<file path="src/rtl/pool_pkg.sv">
// -----------------------------------------------------------------------------
// pool_pkg
// Shared types and constants for the 2x2 pooling window generator.
//   PIX_W_DEF       default pixel width in bits
//   IMG_WIDTH_DEF   default pixels per row
//   IMG_HEIGHT_DEF  default rows per frame
//   pixel_t         one pixel at the default width
//   window_t        one 2x2 window {p00, p01, p10, p11}
//   pos_w()         counter width for a position range 0..n-1 (at least 1 bit)
// -----------------------------------------------------------------------------
package pool_pkg;

  localparam int PIX_W_DEF      = 8;
  localparam int IMG_WIDTH_DEF  = 8;
  localparam int IMG_HEIGHT_DEF = 8;

  typedef logic [PIX_W_DEF-1:0] pixel_t;

  typedef struct packed {
    pixel_t p00;
    pixel_t p01;
    pixel_t p10;
    pixel_t p11;
  } window_t;

  // Width needed to count 0..n-1; a range of 1 or 2 still needs one bit.
  function automatic int pos_w(input int n);
    return (n <= 2) ? 1 : $clog2(n);
  endfunction

  localparam int COL_W_DEF = pos_w(IMG_WIDTH_DEF);
  localparam int ROW_W_DEF = pos_w(IMG_HEIGHT_DEF);

endpackage

</file>
<file path="src/rtl/pool_line_buffer.sv">
// -----------------------------------------------------------------------------
// pool_line_buffer
// One image row of pixel storage used to pair the even row with the odd row
// that follows it.
//   clk        clock; writes on the rising edge
//   i_we       write enable
//   i_waddr    write column
//   i_wdata    pixel written
//   i_raddr_a  read column for port A (left pixel of a window, col-1)
//   i_raddr_b  read column for port B (right pixel of a window, col)
//   o_rdata_a  port A data, combinational
//   o_rdata_b  port B data, combinational
// Contents are never reset: every location is written on an even row before
// the following odd row reads it.
// -----------------------------------------------------------------------------
module pool_line_buffer #(
  parameter int PIX_W     = pool_pkg::PIX_W_DEF,
  parameter int IMG_WIDTH = pool_pkg::IMG_WIDTH_DEF,
  localparam int ADDR_W   = pool_pkg::pos_w(IMG_WIDTH)
) (
  input  logic              clk,
  input  logic              i_we,
  input  logic [ADDR_W-1:0] i_waddr,
  input  logic [PIX_W-1:0]  i_wdata,
  input  logic [ADDR_W-1:0] i_raddr_a,
  input  logic [ADDR_W-1:0] i_raddr_b,
  output logic [PIX_W-1:0]  o_rdata_a,
  output logic [PIX_W-1:0]  o_rdata_b
);

  // Sized to the full address space so every address value indexes a real
  // entry even when IMG_WIDTH is not a power of two; the extra entries are
  // simply never written or read.
  localparam int DEPTH = 1 << ADDR_W;

  logic [PIX_W-1:0] r_mem [DEPTH];

  always_ff @(posedge clk) begin
    if (i_we) begin
      r_mem[i_waddr] <= i_wdata;
    end
  end

  assign o_rdata_a = r_mem[i_raddr_a];
  assign o_rdata_b = r_mem[i_raddr_b];

endmodule

</file>
<file path="src/rtl/pool2x2_window_gen.sv">
// -----------------------------------------------------------------------------
// pool2x2_window_gen
// Turns a raster-order pixel stream into non-overlapping stride-2 2x2 windows
// for the max-pooling comparator. Even rows are parked in a one-row line
// buffer; on odd rows the even-column pixel is held and the odd-column pixel
// completes a window, which is registered one cycle after it is accepted.
//
// Ports:
//   clk        single clock, rising edge
//   rst_n      asynchronous active-low reset
//   in_valid   in_pixel valid this cycle
//   in_ready   block can accept a pixel (!out_valid || out_ready)
//   in_pixel   raster-order pixel
//   out_valid  window outputs valid
//   out_ready  downstream accepts the window
//   pixel_00   top-left     (row 2r,   col 2c)
//   pixel_01   top-right    (row 2r,   col 2c+1)
//   pixel_10   bottom-left  (row 2r+1, col 2c)
//   pixel_11   bottom-right (row 2r+1, col 2c+1)
//   out_last   window is the last of the frame (qualified by out_valid)
//
// Build option POOL_SOF_EN adds:
//   in_sof     accepted beat is pixel (0,0) of a frame
//   sync_err   sticky: an in_sof beat arrived away from (0,0)
// Without it the position counters free-run purely on accepted beats.
// -----------------------------------------------------------------------------
module pool2x2_window_gen
  import pool_pkg::*;
#(
  parameter int PIX_W      = PIX_W_DEF,
  parameter int IMG_WIDTH  = IMG_WIDTH_DEF,
  parameter int IMG_HEIGHT = IMG_HEIGHT_DEF
) (
  input  logic             clk,
  input  logic             rst_n,
  input  logic             in_valid,
  output logic             in_ready,
  input  logic [PIX_W-1:0] in_pixel,
`ifdef POOL_SOF_EN
  input  logic             in_sof,
  output logic             sync_err,
`endif
  output logic             out_valid,
  input  logic             out_ready,
  output logic [PIX_W-1:0] pixel_00,
  output logic [PIX_W-1:0] pixel_01,
  output logic [PIX_W-1:0] pixel_10,
  output logic [PIX_W-1:0] pixel_11,
  output logic             out_last
);

  localparam int COL_W = pos_w(IMG_WIDTH);
  localparam int ROW_W = pos_w(IMG_HEIGHT);
  localparam logic [COL_W-1:0] COL_MAX = COL_W'(IMG_WIDTH - 1);
  localparam logic [ROW_W-1:0] ROW_MAX = ROW_W'(IMG_HEIGHT - 1);

  // Position of the next pixel expected in the raster.
  logic [COL_W-1:0] r_col;
  logic [ROW_W-1:0] r_row;
  // Even-column pixel of the current odd row, waiting for its right neighbour.
  logic [PIX_W-1:0] r_held;

  logic             r_out_valid;
  logic             r_out_last;
  logic [PIX_W-1:0] r_p00;
  logic [PIX_W-1:0] r_p01;
  logic [PIX_W-1:0] r_p10;
  logic [PIX_W-1:0] r_p11;

  logic             w_accept;
  logic [COL_W-1:0] w_col_eff;
  logic [ROW_W-1:0] w_row_eff;
  logic [COL_W-1:0] w_col_prev;
  logic             w_odd_row;
  logic             w_odd_col;
  logic             w_win_done;
  logic             w_frame_end;
  logic             w_lb_we;
  logic [PIX_W-1:0] w_lb_left;
  logic [PIX_W-1:0] w_lb_right;

  // A window can only be overwritten once downstream has taken it, so input
  // is stalled exactly while a window is stuck on the output.
  assign in_ready = !r_out_valid || out_ready;
  assign w_accept = in_valid && in_ready;

`ifdef POOL_SOF_EN
  logic w_resync;
  logic r_sync_err;

  // A start-of-frame beat is treated as pixel (0,0) regardless of where the
  // counters were. Because it lands on an even row, any half-built window on
  // the old odd row can never complete and is dropped implicitly.
  assign w_resync  = w_accept && in_sof;
  assign w_col_eff = w_resync ? '0 : r_col;
  assign w_row_eff = w_resync ? '0 : r_row;

  always_ff @(posedge clk or negedge rst_n) begin
    if (!rst_n) begin
      r_sync_err <= 1'b0;
    end else if (w_resync && ((r_col != '0) || (r_row != '0))) begin
      r_sync_err <= 1'b1;
    end
  end

  assign sync_err = r_sync_err;
`else
  assign w_col_eff = r_col;
  assign w_row_eff = r_row;
`endif

  assign w_odd_row   = w_row_eff[0];
  assign w_odd_col   = w_col_eff[0];
  // Only used when w_odd_col is set, so col-1 never underflows in practice.
  assign w_col_prev  = w_col_eff - 1'b1;
  assign w_win_done  = w_accept && w_odd_row && w_odd_col;
  assign w_frame_end = (w_row_eff == ROW_MAX) && (w_col_eff == COL_MAX);
  assign w_lb_we     = w_accept && !w_odd_row;

  pool_line_buffer #(
    .PIX_W     (PIX_W),
    .IMG_WIDTH (IMG_WIDTH)
  ) u_line_buffer (
    .clk       (clk),
    .i_we      (w_lb_we),
    .i_waddr   (w_col_eff),
    .i_wdata   (in_pixel),
    .i_raddr_a (w_col_prev),
    .i_raddr_b (w_col_eff),
    .o_rdata_a (w_lb_left),
    .o_rdata_b (w_lb_right)
  );

  // Raster position counters; only accepted beats move them.
  always_ff @(posedge clk or negedge rst_n) begin
    if (!rst_n) begin
      r_col <= '0;
      r_row <= '0;
    end else if (w_accept) begin
      if (w_col_eff == COL_MAX) begin
        r_col <= '0;
        r_row <= (w_row_eff == ROW_MAX) ? '0 : w_row_eff + 1'b1;
      end else begin
        r_col <= w_col_eff + 1'b1;
        r_row <= w_row_eff;
      end
    end
  end

  always_ff @(posedge clk or negedge rst_n) begin
    if (!rst_n) begin
      r_held <= '0;
    end else if (w_accept && w_odd_row && !w_odd_col) begin
      r_held <= in_pixel;
    end
  end

  // Output register. A completing window always loads (the input could only
  // be accepted if the previous window was free or being taken). Otherwise a
  // taken window simply drops valid; pixel data is left as-is since it is
  // only meaningful while out_valid is high.
  always_ff @(posedge clk or negedge rst_n) begin
    if (!rst_n) begin
      r_out_valid <= 1'b0;
      r_out_last  <= 1'b0;
      r_p00       <= '0;
      r_p01       <= '0;
      r_p10       <= '0;
      r_p11       <= '0;
    end else if (w_win_done) begin
      r_out_valid <= 1'b1;
      r_out_last  <= w_frame_end;
      r_p00       <= w_lb_left;
      r_p01       <= w_lb_right;
      r_p10       <= r_held;
      r_p11       <= in_pixel;
    end else if (r_out_valid && out_ready) begin
      r_out_valid <= 1'b0;
      r_out_last  <= 1'b0;
    end
  end

  assign out_valid = r_out_valid;
  assign out_last  = r_out_last;
  assign pixel_00  = r_p00;
  assign pixel_01  = r_p01;
  assign pixel_10  = r_p10;
  assign pixel_11  = r_p11;

endmodule

</file>
<file path="config.mk">
export PLATFORM = asap7
export DESIGN_NAME = pool2x2_window_gen
export DESIGN_NICKNAME = d
export VERILOG_FILES = /design/src/rtl/pool_pkg.sv /design/src/rtl/pool_line_buffer.sv /design/src/rtl/pool2x2_window_gen.sv
export SDC_FILE = /design/constraint.sdc
export NUM_CORES = 1
export LEC_CHECK = 0
export ABC_AREA = 1
export BUFFER_PORTS_ARGS = -buffer_cell BUFx3_ASAP7_75t_R
export CORE_MARGIN = 1.2
export CORE_UTILIZATION = 30
export CORNER = TC
export CTS_CLUSTER_DIAMETER = 20
export CTS_CLUSTER_SIZE = 14
export DETAILED_ROUTE_END_ITERATION = 10
export SLEW_MARGIN = 10
export SYNTH_ARGS = -nofsm -noshare
export SYNTH_HDL_FRONTEND = slang
export SYNTH_HIERARCHICAL = 1
export SYNTH_MINIMUM_KEEP_SIZE = 0
export SYNTH_SLANG_ARGS = --single-unit
</file>
<file path="constraint.sdc">
# times in ps, capacitances in fF
create_clock -name clk -period 690 [get_ports clk]
set_input_delay 138 -clock clk [delete_from_list [all_inputs] [get_ports clk]]
set_output_delay 138 -clock clk [all_outputs]
set_load 2 [all_outputs]
</file>
======== Yosys cells after proc, flatten, opt, wreduce, memory -nomap -nowiden ========
Memories as Yosys holds them, arrays and structs flattened. A register that Yosys moved wholly into a read port is not among the register bits.
Index checks and enable logic that the tools add are counted.
word-level totals
  output and inout port bits .............. 35
  input bits .............................. 12
  memories ................................ 1
  word-level logic and storage cells ...... 35
  RAM bits ................................ 64
  register bits after elaboration ......... 32
cells by class
  reductions and logical operators ........ 15
  muxes and demuxes ....................... 7
  eq/ne operators ......................... 2
  add/sub/neg operators ................... 3
memory list
  memory               words  bits a word  rd ports  clocked after Yosys merged registers in  wr ports  line                    RTL
  u_line_buffer.r_mem  8      8            2         2                                        1         pool_line_buffer.sv:36  logic [PIX_W-1:0] r_mem [DEPTH];
operators by type and width
  kind                                                                 number
  1-bit logical AND                                                    7
  3-bit by 1-bit adder with 3-bit output (second input constant)       2
  3-bit equality test (second input constant)                          2
  3-bit 2-to-1 mux                                                     2
  1-bit logical NOT                                                    5
  1-bit 2-to-1 mux                                                     5
  3-bit by 1-bit subtractor with 3-bit output (second input constant)  1
  2-bit AND reduction                                                  1
  2-bit nonzero test                                                   1
  1-bit logical OR                                                     1

======== Logic depth before layout (Yosys ltp) ========
Gate-level depths: netlist of the first run.
  word-level depth ........................ 6
  gate-level depth with buffers ........... 12
  gate-level depth less buffers ........... 10

======== Cells and area by module ========
Netlist of the first run, hierarchy kept.
by module, submodules not included
  module              cells each  times used  area each (um^2)  seq. area each (um^2)
  pool_line_buffer    539         1           61.673            18.662
  pool2x2_window_gen  267         1           38.243            18.196

======== Least setup slack after synthesis of the first run ========
No wires, ideal clock.
  path type ............................... input -> register
  start point ............................. input port out_ready
  end point ............................... memory u_line_buffer/r_mem[0][5] (netlist bit)
  setup time .............................. 5.7 ps
  arrival time ............................ 345.2 ps
  slack ................................... 339.1 ps
  stages .................................. 8
  buffers on the path ..................... 1
  required time ........................... 684.3 ps
  path through ............................ OAI21x1 -> NOR2x1 -> INVx2 -> NOR2x2 -> NAND2x2 -> BUFx6f -> NOR2x1 -> AO21x2
between the ends
  longest elaborated chain between the ends .. 5
ends and longest elaborated chain
  what                                    line                       RTL
  start: declaration                      pool2x2_window_gen.sv:44   input logic out_ready,
  1-bit logical OR                        pool2x2_window_gen.sv:84   assign in_ready = !r_out_valid || out_ready;
  1-bit logical AND                       pool2x2_window_gen.sv:85   assign w_accept = in_valid && in_ready;
  1-bit logical AND                       pool2x2_window_gen.sv:118  assign w_lb_we = w_accept && !w_odd_row;
  via w_lb_we                             pool2x2_window_gen.sv:78   logic w_lb_we;
  1-bit 2-to-1 mux                        pool_line_buffer.sv:39     if (i_we) begin
  1-bit 2-to-1 mux (not written as such)  pool_line_buffer.sv:40     r_mem[i_waddr] <= i_wdata;
  end: declaration                        pool_line_buffer.sv:36
The timed path passes the listed nets, and every way through them passes these cells.

======== Worst setup path after layout of the first run ========
  start point ............................. register r_col[0]
  end point ............................... register r_p01[3] (netlist: pixel_01[3]) (read register of u_line_buffer.r_mem)
between the ends
  longest elaborated chain between the ends .. 1
ends and longest elaborated chain
  what                      line                       RTL
  start: declaration        pool2x2_window_gen.sv:58   logic [COL_W-1:0] r_col;
  start signal: assignment  pool2x2_window_gen.sv:144  r_col <= w_col_eff + 1'b1;
  1-bit logical AND         pool2x2_window_gen.sv:116  assign w_win_done = w_accept && w_odd_row && w_odd_col;
  end: declaration          pool2x2_window_gen.sv:66   logic [PIX_W-1:0] r_p01;
Parallel ways exist; a longest one is shown, timed or not.
A chain may end at the register's enable or synchronous reset.

==> results of run 1 <==
-- logic make-up after synthesis --
| group | count (synthesis) |
|---|---|
| simple gates | 319 |
| compound gates | 211 |
| buf+inv | 158 |
| flops | 112 |
| xor+xnor | 5 |
| other cells | 1 |
-- registers in the layout, summed over array words and instances, names as in the netlist --
signal,flops
out_last,1
out_valid,1
pixel_00,8
pixel_01,8
pixel_10,8
pixel_11,8
r_col,3
r_held,8
r_row,3
u_line_buffer/r_mem,64
-- stage by stage --
step                      hold slack [ps]  utilization  worst slack [ps]
after floorplan                      65.2            -               339
after global placement               65.1        0.321               195
after detailed placement             65.7        0.321               189
after CTS                            63.8        0.328               184
after global routing                 66.1        0.328               156
final                                62.7        0.328               182
-- power by group --
group	internal, mW	leakage (nW)	total, mW	switching (mW)
combinational	0.247	52.4	0.702	0.455
clock	0.0309	2.03	0.103	0.0724
sequential	0.327	22.4	0.369	0.0426
total	0.604	76.9	1.17	0.570
-- final cells by class --
type / count / area (um2) / area share
tap: 134 / 3.91 / 0.0362
timing repair buffer: 50 / 4.37 / 0.0405
multi-input combinational: 535 / 53.3 / 0.494
sequential: 112 / 36.9 / 0.342
clock inverter: 7 / 1.18 / 0.0109
clock buffer: 9 / 0.919 / 0.00851
tie: 48 / 2.10 / 0.0195
inverter: 117 / 5.29 / 0.0491
-- placed cells by master, fill, tap and decap left out --
| cell | n |
|---|---|
| NAND2x1 | 178 |
| OAI21x1 | 110 |
| INVx1 | 106 |
| NOR2x1 | 85 |
| DFFHQNx1 | 64 |
| BUFx3 | 50 |
| DFFASRHQNx1 | 48 |
| TIEHIx1 | 48 |
| AO21x1 | 42 |
| AND2x2 | 34 |
| AOI21x1 | 33 |
| OA21x2 | 18 |
| INVx2 | 10 |
| BUFx4 | 9 |
| NAND3x1 | 8 |
| NAND2x2 | 8 |
| AO21x2 | 8 |
| XOR2x2 | 4 |
| NOR2x2 | 4 |
| INVx3 | 2 |
| INVx5 | 2 |
| NOR3x2 | 1 |
| XNOR2x2 | 1 |
| INVx8 | 1 |
| CKINVDCx5p33 | 1 |
| INVx4 | 1 |
| CKINVDCx6p67 | 1 |
| AND2x4 | 1 |
-- final timing paths --
path | from | slack, ps | to | depth (start not counted)
worst max register to register | r_col[0]$_DFFE_PN0P_ | 182 | pixel_01[3]$_DFFE_PN0P_ | 8
max in group asynchronous | rst_n | 554 | pixel_01[5]$_DFFE_PN0P_ | 1
worst max-delay path | r_col[0]$_DFFE_PN0P_ | 182 | pixel_01[3]$_DFFE_PN0P_ | 8
worst min register to register | pixel_10[6]$_DFFE_PN0P_ | 63 | pixel_10[6]$_DFFE_PN0P_ | 3
worst min-delay path | pixel_10[6]$_DFFE_PN0P_ | 63 | pixel_10[6]$_DFFE_PN0P_ | 3
min in group asynchronous | rst_n | 81 | out_last$_DFFE_PN0P_ | 1
-- routing by layer --
metal | vias to the layer above | global-route usage
M1 | 2567 | -
M2 | 3544 | 0.132
M3 | 206 | 0.117
M4 | 44 | 0.0149
M5 | 0 | 0.0140
M6 | 0 | 0
M7 | - | 0
-- worst register-to-register path: stages (launching register included) --
cell	delay (ps)
DFFASRHQNx1	139
INVx3	129
INVx2	112
NAND2x1	25
AOI21x1	18
OAI21x1	16
NAND2x1	20
NAND2x1	12
NAND2x1	20
==> flow_summary_export.csv, run 1 <==
group,metric,value,unit
route,wl_m3,983,um
route,dr.pass1.iters,3,
cts,clk_pin_slew,38,ps
power_and_ir_drop,power_leakage,76.9,nW
timing,finalSetupViolations,0,
critical_path,path_buf_inv,2,
place,dp.cells,996,
finish,layout-drive-gt1-share,0.178,
yosys,ys_seq_area_frac,0.369,
route,routedWlPerCell,1.94,um
yosys,synthSimpleGateAreaFrac,0.295,
yosys,synthCells,806,
yosys,synthDistinctLibCells,26,
place,dp_hpwl,1410,um
global_routing,grt_pass1_wl,3080,um
timing,min_period,508,ps
cts,cts_max_level,3,
timing,grt_setup_unrepaired,"no",
critical_path,cpMostUsedCell,"NAND2x1",
finish,antennaDiodeCount,0,
timing,post-route-period-util,0.736,
cts,cts_setup_buffers,0,
route,vias,6361,
floorplanning,io-pin-count,47,
critical_path,path_cells,"INVx3 -> INVx2 -> NAND2x1 -> AOI21x1 -> OAI21x1 -> NAND2x1 -> NAND2x1 -> NAND2x1",
cts,clk_latency,73,ps
critical_path,max_stage_delay,139,ps
cts,ctsHoldBuffers,0,
floorplanning,die_h,20.6,um
place,place_area,106,um2
timing,relSlewSlack,0.273,
global_routing,grt_overflow,0,
route,top_layer_used,"M5",
floorplanning,die-area,426,um2
route,postRouteAntennaNets,0,
route,wl_m2,825,um
power_and_ir_drop,powerDensity,10900,nW/um2
route,wl_m4,112,um
cts,clockBufferDepth,2,
floorplanning,initial_core_util,0.304,
global_routing,grt_max_degree,60,
critical_path,arrival,560,ps
yosys,synth_compound_area_frac,0.230,
place,globalplace.congestion,0.530,
yosys,postSynthAreaPerCell,0.124,um2
route,drt_iter0_markers,145,
finish,syn2layout_area_growth,7.98,%
critical_path,critPathLaunchType,"flip-flop",
floorplanning,row_count,67,
timing,finalSetupTns,0,ps
critical_path,cp_max_fo,59,
critical_path,worstSetupPathType,"reg -> reg",
route,drc_errors,0,
run,timing.max_cap.violations,0,
power_and_ir_drop,vdd_drop_max,0.00475,V
timing,hold_violations,0,
timing,worstMarginPinSlew,233,ps
yosys,synth-async-reset-ratio,0.429,
yosys,yosys.area.top_type,"DFFHQNx1",
route,via_per_inst,6.29,
timing,fmax,1970,MHz
yosys,syn_area,99.9,um2
finish,final_cells,1012,
finish,nFillCells,1603,
yosys,yosys_register_bits,112,
floorplanning,core-area,329,um2
yosys,ys_top_cells_by_area,"DFFHQNx1, DFFASRHQNx1, NAND2x1",
yosys,yosys-top-cells-count,"NAND2x1, OAI21x1, INVx1, NOR2x1, DFFHQNx1",
floorplanning,die_w,20.6,um
status,status,"finished clean",
yosys,netlist.area_leader.share,0.187,
timing,final_max_slew_viol_count,0,
critical_path,cp-end-kind,"flip-flop",
yosys,post-synth-top-count-cell,"NAND2x1",
critical_path,required,742,ps
yosys,synth_warnings,33,
timing,skew,6.51,ps
finish,nNetsFinal,885,
cts,numCtsBuffers,9,
cts,root_buffer,"BUFx4",
power_and_ir_drop,p_total,1.17,mW
finish,fin_area,108,um2
global_routing,grt_usage,0.0571,
yosys,synth_comb_area_leader,"simple AND/OR/NAND/NOR gates",
cts,cts_resized,0,
global_routing,grt_pass1_vias,5751,
yosys,synth_xor_xnor_area_share,0.00803,
route,wirelength,1970,um
hold_path,hp-class,"reg -> reg",
cts,numClockSinks,112,
place,port_buffers,46,
yosys,synth_flop_cell,"DFFHQNx1",
cts,cts_tree,"done",
yosys,synthAdderAreaFrac,0,
critical_path,cp_top_family,"buffers and inverters",
critical_path,slowest_stage,"DFFASRHQNx1",
Power figures use the tool's default switching activity.
==> run 2, diff against run 1 <==
==> constraint.sdc (replaced) <==
# times in ps, capacitances in fF
create_clock -name clk -period 445 [get_ports clk]
set_input_delay 89 -clock clk [delete_from_list [all_inputs] [get_ports clk]]
set_output_delay 89 -clock clk [all_outputs]
set_load 2 [all_outputs]
==> flow_summary_export.csv, run 2 (same netlist as run 1, synthesis figures left out) <==
group,metric,value,unit
status,status,"finished clean",
route,via_per_inst,6.27,
critical_path,critPathLaunchType,"flip-flop",
finish,max_flop_register,"u_line_buffer/r_mem",
floorplanning,core-area,329,um2
floorplanning,die-area,426,um2
critical_path,cp-end-kind,"flip-flop",
timing,fmax,2520,MHz
global_routing,grt_pass1_vias,5851,
place,dp_hpwl,1450,um
route,drt_iter0_markers,106,
cts,clockBufferDepth,2,
critical_path,r2r-end,"pixel_00[1]$_DFFE_PN0P_",
cts,numCtsBuffers,9,
route,postRouteAntennaNets,0,
power_and_ir_drop,vdd_drop_max,0.00569,V
critical_path,r2r_slack,49,ps
place,port_buffers,46,
route,vias,6387,
global_routing,grt_pass1_wl,3090,um
global_routing,grt_max_degree,77,
finish,nNetsFinal,892,
cts,clk_latency,71,ps
finish,nFillCells,1621,
timing,final_max_slew_viol_count,0,
finish,largest_register_ffs,64,
cts,numClockSinks,112,
finish,layout-drive-gt1-share,0.184,
finish,final_common_cell,"NAND2x1",
cts,cts_max_level,3,
cts,clk_pin_slew,36,ps
power_and_ir_drop,power_leakage,78.6,nW
critical_path,worstSetupStartpoint,"r_col[0]$_DFFE_PN0P_",
timing,finalSetupViolations,0,
critical_path,cp-endpoint,"pixel_00[1]$_DFFE_PN0P_",
finish,antennaDiodeCount,0,
global_routing,grt_overflow,0,
cts,cts_resized,0,
place,globalplace.congestion,0.546,
critical_path,required,497,ps
critical_path,cp_max_fo,76,
timing,worst_slack,48.5,ps
timing,min_period,396,ps
timing,grt_setup_unrepaired,"no",
cts,cts_tree,"done",
floorplanning,initial_core_util,0.304,
route,wirelength,1950,um
critical_path,r2r_cells,8,
floorplanning,die_w,20.6,um
power_and_ir_drop,p_total,1.83,mW
run,timing.max_cap.violations,0,
timing,worstMarginPinSlew,192,ps
floorplanning,die_h,20.6,um
timing,skew,6.25,ps
finish,most-common-layout-cells,"NAND2x1, OAI21x1, INVx1, NOR2x1, DFFHQNx1",
route,drc_errors,0,
place,place_ws,71.3,ps
cts,root_buffer,"BUFx4",
floorplanning,row_count,67,
critical_path,arrival,449,ps
cts,cts_setup_buffers,0,
critical_path,r2r_start,"r_col[0]$_DFFE_PN0P_",
finish,syn2layout_area_growth,8.80,%
floorplanning,io-pin-count,47,
route,routedWlPerCell,1.91,um
critical_path,worstSetupPathType,"reg -> reg",
route,dr.pass1.iters,4,
hold_path,hp-class,"in -> async",
timing,finalSetupTns,0,ps
global_routing,grt_usage,0.0569,
timing,relSlewSlack,0.400,
timing,hold_violations,0,
timing,post-route-period-util,0.891,
power_and_ir_drop,powerDensity,16800,nW/um2
cts,ctsHoldBuffers,0,
run 2: cell count changes in the layout (fill, tap and decap cells not counted):
cell | previous run | this run
CKINVDCx6p67 | 1 | 0
CKINVDCx10 | 0 | 1
INVx4 | 1 | 0
INVx8 | 1 | 2
CKINVDCx5p33 | 1 | 0
INVx6 | 0 | 1
BUFx3 | 50 | 51
BUFx6f | 0 | 6
run 2: how the worst min path moves through the flow:
stage	start	depth (start not counted)	end
floorplan	r_held[0]$_DFFE_PN0P_	3	r_held[0]$_DFFE_PN0P_
global placement	pixel_11[1]$_DFFE_PN0P_	3	pixel_11[1]$_DFFE_PN0P_
detailed placement	pixel_10[2]$_DFFE_PN0P_	3	pixel_10[2]$_DFFE_PN0P_
CTS	in_pixel[6]	3	pixel_11[6]$_DFFE_PN0P_
global route	rst_n	1	r_held[7]$_DFFE_PN0P_
finish	rst_n	1	r_held[7]$_DFFE_PN0P_
run 2: cell type report:
| cell class | count | area (um2) | area share |
|---|---|---|---|
| clock inverter | 7 | 1.04 | 0.00952 |
| tap | 134 | 3.91 | 0.0359 |
| tie | 48 | 2.10 | 0.0193 |
| inverter | 117 | 5.29 | 0.0487 |
| clock buffer | 9 | 0.919 | 0.00845 |
| sequential | 112 | 36.9 | 0.339 |
| multi-input combinational | 535 | 53.3 | 0.490 |
| timing repair buffer | 57 | 5.34 | 0.0491 |
run 2: power breakdown:
part,switching [mW],internal [mW]
clock,0.116,0.0496
sequential,0.0598,0.506
combinational,0.714,0.384
run 2: per-stage QoR:
stage	utilization	std cells	instance area (um2)	hold slack, ps
after global placement	0.324	1003	107	65.3
final	0.330	1019	109	29.3
after CTS	0.330	1019	109	34.0
after global routing	0.330	1019	109	30.9
after detailed placement	0.324	1003	107	65.5
after floorplan	-	853	102	65.2
run 2: worst max-delay path, stage by stage (launching register included):
cell and delay (ps):
DFFASRHQNx1 91, BUFx6f 65, INVx2 88, NAND2x1 21, AOI21x1 18, OAI21x1 12
NAND2x1 21, NAND2x1 12, NAND2x1 16
run 2: routing by layer:
metal / part of all wire / global-route usage / vias up / wire length (um)
M2: 0.42 / 0.130 / 3553 / 811
M4: 0.054 / 0.0147 / 44 / 105
M5: 0.023 / 0.0140 / 0 / 44
M7: 0 / 0 / - / 0
M3: 0.51 / 0.117 / 209 / 990
M1: - / - / 2581 / -
M6: 0 / 0 / 0 / 0
